===== src/rtl/axi_stream_fifo_v2.sv =====
// axi_stream_fifo_v2: single-clock AXI-Stream FIFO on a circular buffer.
// Each entry holds {tlast, tuser, data}. The read path is first-word-fall-through
// with one cycle of latency. Level flags and an optional store-and-forward
// (packet) mode are provided.
module axi_stream_fifo_v2 #(
  parameter int DATA_BYTES  = 2,
  parameter int DEPTH       = 16,
  parameter int USER_W      = 1,
  parameter int AF_LEVEL    = DEPTH - 2,
  parameter int AE_LEVEL    = 2,
  parameter int PACKET_MODE = 0,
  localparam int DATA_W     = 8 * DATA_BYTES,
  localparam int LVL_W      = $clog2(DEPTH + 1),
  localparam int PTR_W      = $clog2(DEPTH)
) (
  input  logic              aclk,
  input  logic              rst,
  input  logic              flush,
  input  logic [DATA_W-1:0] iAXI_data,
  input  logic              iAXI_valid,
  output logic              iAXI_ready,
  input  logic [USER_W-1:0] iAXI_tuser,
  input  logic              iAXI_tlast,
  output logic [DATA_W-1:0] oAXI_data,
  output logic              oAXI_valid,
  input  logic              oAXI_ready,
  output logic [USER_W-1:0] oAXI_tuser,
  output logic              oAXI_tlast,
  output logic [LVL_W-1:0]  level,
  output logic              full,
  output logic              empty,
  output logic              almost_full,
  output logic              almost_empty
);

  localparam int ENTRY_W = 1 + USER_W + DATA_W;

  logic [ENTRY_W-1:0] r_mem [DEPTH];
  logic [PTR_W-1:0]   r_wr_ptr;
  logic [PTR_W-1:0]   r_rd_ptr;
  logic [LVL_W-1:0]   r_level;
  logic [LVL_W-1:0]   r_pkt_cnt;
  logic               r_init;
  logic               r_release;

  logic [ENTRY_W-1:0] w_head;
  logic               w_out_valid;
  logic               w_push;
  logic               w_pop;
  logic               w_push_last;
  logic               w_pop_last;
  logic [LVL_W-1:0]   w_level_nxt;
  logic [LVL_W-1:0]   w_pkt_cnt_nxt;

  // Depth need not be a power of two, so pointers wrap on an explicit compare.
  function automatic logic [PTR_W-1:0] ptr_inc(input logic [PTR_W-1:0] p);
    return (p == PTR_W'(DEPTH - 1)) ? '0 : p + PTR_W'(1);
  endfunction

  // Flags come straight from the registered level.
  assign level        = r_level;
  assign full         = (r_level == LVL_W'(DEPTH));
  assign empty        = (r_level == '0);
  assign almost_full  = (r_level >= LVL_W'(AF_LEVEL));
  assign almost_empty = (r_level <= LVL_W'(AE_LEVEL));

  // Ready only reflects space; a pop in the same cycle never frees a slot early.
  assign iAXI_ready = r_init && !full;

  // In packet mode the head is released once a whole packet is stored, or when
  // the buffer is full (a packet longer than DEPTH would otherwise deadlock).
  // r_release keeps such an oversized packet flowing once it has started.
  assign w_head      = r_mem[r_rd_ptr];
  assign w_out_valid = (PACKET_MODE != 0)
                     ? (!empty && ((r_pkt_cnt != '0) || full || r_release))
                     : !empty;

  assign oAXI_valid = w_out_valid;
  assign oAXI_data  = w_out_valid ? w_head[DATA_W-1:0]        : '0;
  assign oAXI_tuser = w_out_valid ? w_head[DATA_W +: USER_W]  : '0;
  assign oAXI_tlast = w_out_valid ? w_head[ENTRY_W-1]         : 1'b0;

  assign w_push      = iAXI_valid && iAXI_ready;
  assign w_pop       = w_out_valid && oAXI_ready;
  assign w_push_last = w_push && iAXI_tlast;
  assign w_pop_last  = w_pop && w_head[ENTRY_W-1];

  // Next level and next complete-packet count from this cycle's handshakes.
  always_comb begin
    // NOTE: every combinational output gets a default first so no path can infer a latch.
    w_level_nxt   = r_level;
    w_pkt_cnt_nxt = r_pkt_cnt;
    if (w_push && !w_pop) begin
      w_level_nxt = r_level + LVL_W'(1);
    end else if (!w_push && w_pop) begin
      w_level_nxt = r_level - LVL_W'(1);
    end
    if (w_push_last && !w_pop_last) begin
      w_pkt_cnt_nxt = r_pkt_cnt + LVL_W'(1);
    end else if (!w_push_last && w_pop_last) begin
      w_pkt_cnt_nxt = r_pkt_cnt - LVL_W'(1);
    end
  end

  // Storage write; flush discards a beat offered in the same cycle.
  // NOTE: the storage array has no reset; pointers and level alone define valid content.
  always_ff @(posedge aclk) begin
    if (w_push && !flush) begin
      r_mem[r_wr_ptr] <= {iAXI_tlast, iAXI_tuser, iAXI_data};
    end
  end

  // Control state: init flag, pointers, level, packet count and release latch.
  always_ff @(posedge aclk or negedge rst) begin
    // NOTE: sequential state uses non-blocking assignments so every register samples pre-edge values.
    if (!rst) begin
      r_init    <= 1'b0;
      r_wr_ptr  <= '0;
      r_rd_ptr  <= '0;
      r_level   <= '0;
      r_pkt_cnt <= '0;
      r_release <= 1'b0;
    end else begin
      r_init <= 1'b1;
      if (flush) begin
        r_wr_ptr  <= '0;
        r_rd_ptr  <= '0;
        r_level   <= '0;
        r_pkt_cnt <= '0;
        r_release <= 1'b0;
      end else begin
        if (w_push) r_wr_ptr <= ptr_inc(r_wr_ptr);
        if (w_pop)  r_rd_ptr <= ptr_inc(r_rd_ptr);
        r_level   <= w_level_nxt;
        r_pkt_cnt <= w_pkt_cnt_nxt;
        if ((w_level_nxt == '0) || w_pop_last) begin
          r_release <= 1'b0;
        end else if (full) begin
          r_release <= 1'b1;
        end
      end
    end
  end

endmodule


===== config.mk =====
export PLATFORM = asap7
export DESIGN_NAME = axi_stream_fifo_v2
export DESIGN_NICKNAME = d
export VERILOG_FILES = /design/src/rtl/axi_stream_fifo_v2.sv
export SDC_FILE = /design/constraint.sdc
export NUM_CORES = 1
export LEC_CHECK = 0
export BUFFER_PORTS_ARGS = -buffer_cell BUFx2_ASAP7_75t_R
export CAP_MARGIN = 20
export CORE_MARGIN = 0.75
export CORE_UTILIZATION = 55
export CORNER = TC
export DETAILED_ROUTE_END_ITERATION = 12
export PLACE_DENSITY = 0.77
export SLEW_MARGIN = 20
export SYNTH_ARGS = -nofsm -noshare
export SYNTH_HDL_FRONTEND = slang
export SYNTH_SLANG_ARGS = --single-unit

===== constraint.sdc =====
# times in ps, capacitances in fF
create_clock -name aclk -period 380 [get_ports aclk]
set_input_delay 38 -clock aclk [delete_from_list [all_inputs] [get_ports aclk]]
set_output_delay 38 -clock aclk [all_outputs]
set_load 0.5 [all_outputs]

==> results of run 1 <==
cell families (layout without fill, tap and decap cells):
family / after synthesis / count (layout) / synth area share
other cells: 1 / 15 / 0.0002100
compound gates: 482 / 482 / 0.2469
xor+xnor: 5 / 5 / 0.003849
buf+inv: 314 / 374 / 0.09847
simple gates: 511 / 511 / 0.2200
fa+ha+maj: 2 / 2 / 0.001960
flops: 302 / 302 / 0.4286
state kept, by name, summed over array words and instances, names as in the netlist:
signal    cells
r_mem       288
level         5
r_rd_ptr      4
r_wr_ptr      4
r_init        1
cell usage in the layout, fill, tap and decap left out, types with 13 or more instances in the layout:
cell type,Yosys,final
INVx1,161,160
OR3x1,13,13
BUFx2,100,86
BUFx4f,8,16
BUFx3,29,35
OA33x2,36,36
NOR2x1,92,92
OA211x2,144,144
DFFHQNx1,288,288
AND4x1,45,45
AND3x1,24,24
BUFx6f,8,17
AO21x1,116,116
NAND2x1,313,302
OA21x2,163,163
BUFx8,0,34
DFFASRHQNx1,14,14
AO21x2,13,13
TIEHIx1,1,15
worst max-delay path, stage by stage (launching register included):
cell and delay [ps]:
DFFASRHQNx1 73, BUFx6f 33, OA211x2 67, OA33x2 43, AND3x1 19, BUFx2 19
layout make-up:
class / count / area share
Multi-Input combinational cell: 1000 / 0.4406
Sequential cell: 302 / 0.3968
Timing Repair Buffer: 144 / 0.06720
Clock buffer: 63 / 0.03940
Inverter: 164 / 0.03240
Tap cell: 142 / 0.01840
Tie cell: 15 / 0.002916
Clock inverter: 3 / 0.002203
final timing paths:
| check | from | endpoint | cells after the start |
|---|---|---|---|
| setup / recovery | r_rd_ptr[0]$_DFFE_PN0P_ | oAXI_data[14] | 5 |
| hold / removal | iAXI_data[6] | r_mem[1][6]$_DFFE_PP_ | 3 |
| setup reg to reg | level[3]$_DFFE_PN0P_ | level[3]$_DFFE_PN0P_ | 10 |
| hold reg to reg | r_mem[11][12]$_DFFE_PP_ | r_mem[11][12]$_DFFE_PP_ | 2 |
| max in group asynchronous | rst | r_rd_ptr[1]$_DFFE_PN0P_ | 5 |
| min in group asynchronous | rst | level[1]$_DFFE_PN0P_ | 5 |
stage by stage:
stage,instance area [µm²],std cells
2_1_floorplan,208.9,1631
3_3_place_gp,209.0,1721
3_5_place_dp,209.0,1721
4_1_cts,224.0,1826
5_1_grt,225.0,1833
6_report,225.0,1833
metal layers:
metal	routed length [µm]	share of wire	global-route usage	up-vias
M1	-	-	-	5528
M2	1638	0.38	0.2853	7930
M3	2142	0.49	0.2459	938
M4	470	0.11	0.02198	96
M5	87	0.020	0.02230	0
M6	0	0	0	0
M7	0	0	0	-
timing repair:
| item | 4_1_cts | 5_1_grt |
|---|---|---|
| gates resized for setup | 37 | 9 |
| pin swaps | 5 | 1 |
| setup endpoints to repair | 19 | 20 |
| endpoints found under the hold margin | 310 | 14 |
| hold buffers | 28 | 4 |
| cloned | 7 | 1 |
| setup buffers | 4 | 2 |
power breakdown:
| group | internal (mW) | switching [mW] |
|---|---|---|
| registers | 1.10 | 0.0875 |
| clock network | 0.424 | 0.342 |
| logic | 0.546 | 0.424 |
| total | 2.07 | 0.854 |
==> flow_metrics.tcl, run 1 <==
set metrics [dict create \
    syn_inst 1617 \
    drt-initial-drc-count 474 \
    num_antenna_cells 0 \
    timing.fmax_mhz 2385 \
    tightest_slew_ps 122.1 \
    gp_congestion 0.5473 \
    ys_ff_latch 302 \
    yosys.area.top_type "DFFHQNx1" \
    syn_area_per_cell_um2 0.1288 \
    synthFlopType "DFFHQNx1" \
    grt_use_total 0.1184 \
    viasPerCell 7.906 \
    p_leak_nw 213.3 \
    critical_path_class "register to primary output" \
    start_util 0.5590 \
    rows 71 \
    fin_crit_sh 1.104 \
    hold_slack_ps 4.989 \
    wl_per_cell_um 2.367 \
    max_cap_viol_count 0 \
    drc 0 \
    yosys_warnings 1 \
    crit_required_ps 342 \
    io_pins 52 \
    cts_tree "built" \
    pre_cts_ws_ps 13.69 \
    ys_seq_area_frac 0.4286 \
    yosysUniqueCellTypes 32 \
    cts_sinks 302 \
    async_flop_share 0.04636 \
    end_kind "primary output" \
    violations "setup timing" \
    fin_crit_ps 419.3 \
    root_buffer "BUFx4" \
    p_per_area_nw_per_um2 12990 \
    place_hpwl_um 2416 \
    cp_data_arrival_time_ps 381 \
    layout.nets 1689 \
    grt_pass1_wl_um 6646 \
    critPathMaxFanout 45 \
    fin_skew_ps 7.596 \
    clk_transition_reported_paths_ps 19 \
    dieHeight_um 20.96 \
    rsz0062_at_grt "true" \
    h-tree-depth 2 \
    hold_class "input port to register" \
    syn2layout_area_growth_pct 8.007 \
    clk_latency_ps 97 \
    drt-pass1-iter-count 4 \
    peakVddDrop_mv 4.168 \
    core_area_um2 372.7 \
    grt_overflow 0 \
    dieArea_um2 439.4 \
    synthTopCellsByArea "DFFHQNx1, NAND2x1, OA211x2" \
    regToRegSetupSlack_ps 19 \
    syn-cell-area_um2 208.3 \
    grt_max_degree 46 \
    power.total_mw 2.922 \
    first_global_vias 12760 \
    synth_top_cells_by_count "NAND2x1, DFFHQNx1, OA21x2" \
    wl_um 4339 \
    port_buffers 51 \
    vias 14490 \
    finalWorstSetupSlack_ps -39.35 \
    synth_top_area_share 0.4031 \
    die_w_um 20.96 \
    cts_buffers 37 \
    yosysMostFrequentCell "NAND2x1" \
    setup_tns_ps -552.5 \
    multi_input_area_um2 99.14 \
    hold_violations 0 \
    n_fill_cell 1829 \
    regArea_um2 89.29 \
    drv_slew 0 \
    postRouteAntennaNets 0 \
    drive_gt1_frac 0.3542 \
    start_kind "register" \
    outcome "finished, violations left" \
    finalSetupViolCount 18 \
    slew_headroom 0.6185 \
    fin_util 0.6038 \
    cts_max_path_buffers 3 \
]
(Power assumes the default switching activity.)
==> run 2, diff against run 1 <==
--- a/config.mk
+++ b/config.mk
@@ -12,6 +12,7 @@
 export CORNER = TC
 export DETAILED_ROUTE_END_ITERATION = 12
 export PLACE_DENSITY = 0.77
+export SKIP_CTS_REPAIR_TIMING = 1
 export SLEW_MARGIN = 20
 export SYNTH_ARGS = -nofsm -noshare
 export SYNTH_HDL_FRONTEND = slang
==> run 2 against run 1 <==
The run still ends with setup timing unresolved. Via count rose by 0.17%. Final cell count rose by 0.49%. Critical path depth rose by 1. Non-clock buffer count rose by 9. Clock-buffer cell count did not move. Sequential share of layout area fell by 0.48 points. Cell area rose by 1.2%. Power rose by 1.1%. Routed wire length rose by 0.99%. Fmax fell by 15%. Critical endpoint is now oAXI_data[5].
==> flow_metrics.tcl, run 2 (same netlist as run 1, synthesis figures left out) <==
set metrics [dict create \
    regToRegSetupSlack_ps 19 \
    hold_slack_ps 4.962 \
    regArea_um2 89.29 \
    clk_transition_reported_paths_ps 17 \
    grt_max_degree 139 \
    hold_violations 0 \
    postRouteAntennaNets 0 \
    slowest_stage "DFFASRHQNx1" \
    cp_num_buf_inv 2 \
    outcome "finished, violations left" \
    final_common_cell "DFFHQNx1" \
    root_buffer "BUFx4" \
    drt-initial-drc-count 486 \
    n_fill_cell 1808 \
    gp_congestion 0.5473 \
    finalSetupViolCount 18 \
    regMostFlops "r_mem" \
    reg2reg_to "level[3]$_DFFE_PN0P_" \
    start_util 0.5590 \
    max_cap_viol_count 0 \
    grt_overflow 0 \
    cp_data_arrival_time_ps 455 \
    setup_tns_ps -1119 \
    max_stage_delay_ps 78 \
    port_buffers 51 \
    rows 71 \
    grt_pass1_wl_um 6336 \
    dieHeight_um 20.96 \
    drt-pass1-iter-count 4 \
    clk_latency_ps 98 \
    vias 14520 \
    wl_per_cell_um 2.379 \
    violations "setup timing" \
    fin_crit_ps 493.4 \
    end_kind "primary output" \
    dieArea_um2 439.4 \
    drv_slew 0 \
    cts_max_path_buffers 3 \
    power.total_mw 2.954 \
    viasPerCell 7.881 \
    drt-m2-wl_um 1624 \
    cp_cell_sequence "BUFx24 -> NAND2x2 -> OA211x2 -> OA33x2 -> AND3x1 -> BUFx2" \
    place_hpwl_um 2416 \
    rsz0062_at_grt "true" \
    multi_input_area_um2 100.2 \
    core_area_um2 372.7 \
    cts_buffers 37 \
    pre_cts_ws_ps 13.69 \
    worst-r2r-cell-count 10 \
    die_w_um 20.96 \
    first_global_vias 12310 \
    tightest_slew_ps 271.0 \
    wl_um 4382 \
    p_leak_nw 219.0 \
    final_cell_mix "DFFHQNx1, NAND2x1, OA21x2, INVx1, OA211x2" \
    route.m3.wl_um 2156 \
    timing.fmax_mhz 2027 \
    h-tree-depth 2 \
    fin_skew_ps 8.318 \
    layout.nets 1698 \
    cp_top_family "flip-flops" \
    crit_required_ps 342 \
    start_kind "register" \
    finalWorstSetupSlack_ps -113.4 \
    critical_path_class "register to primary output" \
    largest_reg_flops 288 \
    io_pins 52 \
    hold_class "input port to async pin" \
    grt_use_total 0.1124 \
    critPathMaxFanout 69 \
    drc 0 \
    syn2layout_area_growth_pct 9.316 \
    cts_tree "built" \
    cts_sinks 302 \
    peakVddDrop_mv 4.298 \
    fin_crit_sh 1.298 \
    rr_startpoint "level[3]$_DFFE_PN0P_" \
    slew_headroom 0.1533 \
    num_antenna_cells 0 \
    fin_util 0.6111 \
    drive_gt1_frac 0.3682 \
    p_per_area_nw_per_um2 12970 \
    wl_m4_um 503 \
]
run 2: cell count changes in the layout (fill, tap and decap cells not counted), sizes merged:
cell | previous run | this run
BUF | 207 | 216
run 2: cell type report:
class / count / share of cell area
Clock buffer: 63 / 0.03893
Clock inverter: 3 / 0.002177
Inverter: 164 / 0.03201
Multi-Input combinational cell: 1000 / 0.4398
Sequential cell: 302 / 0.3921
Tap cell: 142 / 0.01818
Tie cell: 15 / 0.002881
Timing Repair Buffer: 153 / 0.07395
run 2: layer usage:
layer  GRT usage  share of wire  vias up
M6             0        0.00046        0
M7             0              0        -
M5       0.02508          0.022        2
M2        0.2726           0.37     7881
M4       0.02314           0.11       95
M1             -              -     5546
M3        0.2273           0.49      993
run 2: metrics by stage:
stage | area, µm² | instances
detailed placement | 209.0 | 1721
global route | 227.7 | 1842
finish | 227.7 | 1842
CTS | 218.4 | 1787
global placement | 209.0 | 1721
floorplan | 208.9 | 1631
run 2: worst min-delay path: stages:
cell and delay [ps]:
BUFx2 13, BUFx2 15, BUFx2 15, BUFx2 16, BUFx2 37
run 2: worst max-delay path by stage:
stage / start / to / depth (start not counted) / slack [ps]
floorplan: level[0]$_DFFE_PN0P_ / level[3]$_DFFE_PN0P_ / 10 / 11
global placement: level[3]$_DFFE_PN0P_ / level[3]$_DFFE_PN0P_ / 10 / 20
detailed placement: level[3]$_DFFE_PN0P_ / level[3]$_DFFE_PN0P_ / 10 / 14
CTS: r_rd_ptr[1]$_DFFE_PN0P_ / oAXI_data[8] / 7 / -44
global route: r_rd_ptr[1]$_DFFE_PN0P_ / oAXI_data[6] / 5 / -80
finish: r_rd_ptr[1]$_DFFE_PN0P_ / oAXI_data[5] / 6 / -113
run 2: report_power, final:
group | internal [mW] | switching (mW) | leakage (nW)
Sequential | 1.10 | 0.0890 | 65.5
Combinational | 0.566 | 0.434 | 142
Clock | 0.424 | 0.343 | 11.7
==> run 3, diff against run 2 <==
--- a/config.mk
+++ b/config.mk
@@ -12,6 +12,7 @@
 export CORNER = TC
 export DETAILED_ROUTE_END_ITERATION = 12
 export PLACE_DENSITY = 0.77
+export REMOVE_ABC_BUFFERS = 1
 export SKIP_CTS_REPAIR_TIMING = 1
 export SLEW_MARGIN = 20
 export SYNTH_ARGS = -nofsm -noshare
==> run 3 against run 2 <==
The flow still finishes with violations (setup timing). Via count fell by 1.8%. Routed wire length shrank 7.7%. Sequential power barely moved. Utilization shrank 1.4 points. Sequential share of layout area grew 0.91 points. Clock-buffer cell count shrank 3. Setup slack improved by 81 ps. Non-clock buffer count grew 7. Highest routed layer is now M5.
==> flow_metrics.tcl, run 3 (same netlist as run 1, synthesis figures left out) <==
set metrics [dict create \
    drt-pass1-iter-count 4 \
    hold_class "input port to register" \
    fin_crit_ps 412.0 \
    drv_slew 0 \
    n_fill_cell 1882 \
    cts_sinks 302 \
    cp_data_arrival_time_ps 374 \
    holdCritStartpoint "iAXI_data[10]" \
    start_util 0.5590 \
    critPathMaxFanout 26 \
    place_inst 1735 \
    regToRegSetupSlack_ps 11 \
    rows 71 \
    cts_tree "built" \
    grt_pass1_wl_um 6287 \
    viasPerCell 7.724 \
    clk_transition_reported_paths_ps 15 \
    max_cap_viol_count 0 \
    wl_per_cell_um 2.193 \
    grt_overflow 0 \
    cts_buffers 37 \
    start_kind "register" \
    hold_slack_ps 4.147 \
    timing.fmax_mhz 2427 \
    dr.max_layer_used "M5" \
    rsz0062_at_grt "true" \
    finalSetupViolCount 18 \
    regMostFlops "r_mem" \
    fin_crit_sh 1.084 \
    core_area_um2 372.7 \
    end_kind "primary output" \
    port_buffers 51 \
    slew_headroom 0.6138 \
    rr_startpoint "level[3]$_DFFE_PN0P_" \
    drc 0 \
    root_buffer "BUFx4" \
    holdPathEnd "r_mem[1][10]$_DFFE_PP_" \
    wl_m4_um 487 \
    route.m3.wl_um 1886 \
    drt-m2-wl_um 1610 \
    postRouteAntennaNets 0 \
    clk_latency_ps 97 \
    io_pins 52 \
    die_w_um 20.96 \
    hold_depth 3 \
    drt-initial-drc-count 350 \
    reg2reg_to "level[4]$_DFFE_PN0P_" \
    p_leak_nw 206.3 \
    peakVddDrop_mv 4.353 \
    syn2layout_area_growth_pct 6.824 \
    first_global_vias 12410 \
    place_hpwl_um 2394 \
    final_common_cell "NAND2x1" \
    gp_congestion 0.5484 \
    fin_skew_ps 7.328 \
    layout.nets 1705 \
    worst-r2r-cell-count 11 \
    crit_required_ps 342 \
    outcome "finished, violations left" \
    num_antenna_cells 0 \
    finalWorstSetupSlack_ps -32.03 \
    setup_tns_ps -496.0 \
    tightest_slew_ps 123.6 \
    grt_use_total 0.1101 \
    p_per_area_nw_per_um2 12660 \
    h-tree-depth 2 \
    stdcell_count 1845 \
    dieArea_um2 439.4 \
    cts_max_path_buffers 3 \
    final_cell_mix "NAND2x1, DFFHQNx1, OA21x2, INVx1, OA211x2" \
    critical_path_class "register to primary output" \
    drive_gt1_frac 0.3517 \
    violations "setup timing" \
    wl_um 4046 \
    dieHeight_um 20.96 \
    largest_reg_flops 288 \
    vias 14250 \
    hold_violations 0 \
    grt_max_degree 75 \
]
[run 3: cell types whose count changed in the layout (fill, tap and decap cells not counted), sizes merged]
cell and delta:
BUF +4, CKINVDC -1
[run 3: per-layer routing]
metal,global-route usage,up-vias
M7,0,-
M2,0.2812,7752
M5,0.01747,0
M6,0,0
M3,0.2131,867
M1,-,5556
M4,0.02698,76
[run 3: critical path, cell delays in order (launching register included)]
cell and delay, ps:
DFFASRHQNx1 73, BUFx3 35, BUFx6f 32, NAND2x1 13
OA211x2 35, OA33x2 40, AND3x1 20, BUFx2 20
[run 3: layout make-up]
class	instances	area, µm²	share of cell area
Clock buffer	60	8.209	0.03689
Clock inverter	2	0.1166	0.0005241
Inverter	164	7.290	0.03276
Multi-Input combinational cell	1000	98.47	0.4425
Sequential cell	302	89.29	0.4012
Tap cell	142	4.141	0.01861
Tie cell	15	0.6561	0.002948
Timing Repair Buffer	160	14.36	0.06454
[run 3: worst max path at each step]
stage                                       start                   end  slack [ps]  cells after the start
final                     r_rd_ptr[1]$_DFFE_PN0P_          oAXI_data[7]         -32                      7
after global routing      r_rd_ptr[1]$_DFFE_PN0P_          oAXI_data[7]         -47                      7
after CTS                 r_rd_ptr[1]$_DFFE_PN0P_          oAXI_data[4]         -51                      7
after detailed placement     level[3]$_DFFE_PN0P_  level[3]$_DFFE_PN0P_          17                     10
after global placement       level[3]$_DFFE_PN0P_  level[3]$_DFFE_PN0P_          24                     10
after floorplan           r_rd_ptr[1]$_DFFE_PN0P_          oAXI_data[0]        -825                      3
[run 3: power by group]
| group | switching, mW | internal, mW | total, mW |
|---|---|---|---|
| Sequential | 0.0902 | 1.10 | 1.19 |
| Combinational | 0.395 | 0.517 | 0.912 |
| Clock | 0.326 | 0.391 | 0.717 |
| Total | 0.811 | 2.01 | 2.82 |
[run 3: per-stage QoR]
stage	power [mW]	worst slack [ps]	util	cell area, µm²
3_3_place_gp	2.096	23.51	0.5635	210.0
2_1_floorplan	1.922	-824.5	-	195.7
6_report	2.818	-32.03	0.5971	222.5
5_1_grt	2.903	-47.11	0.5971	222.5
4_1_cts	2.800	-51.39	0.5859	218.3
3_5_place_dp	2.103	16.52	0.5635	210.0
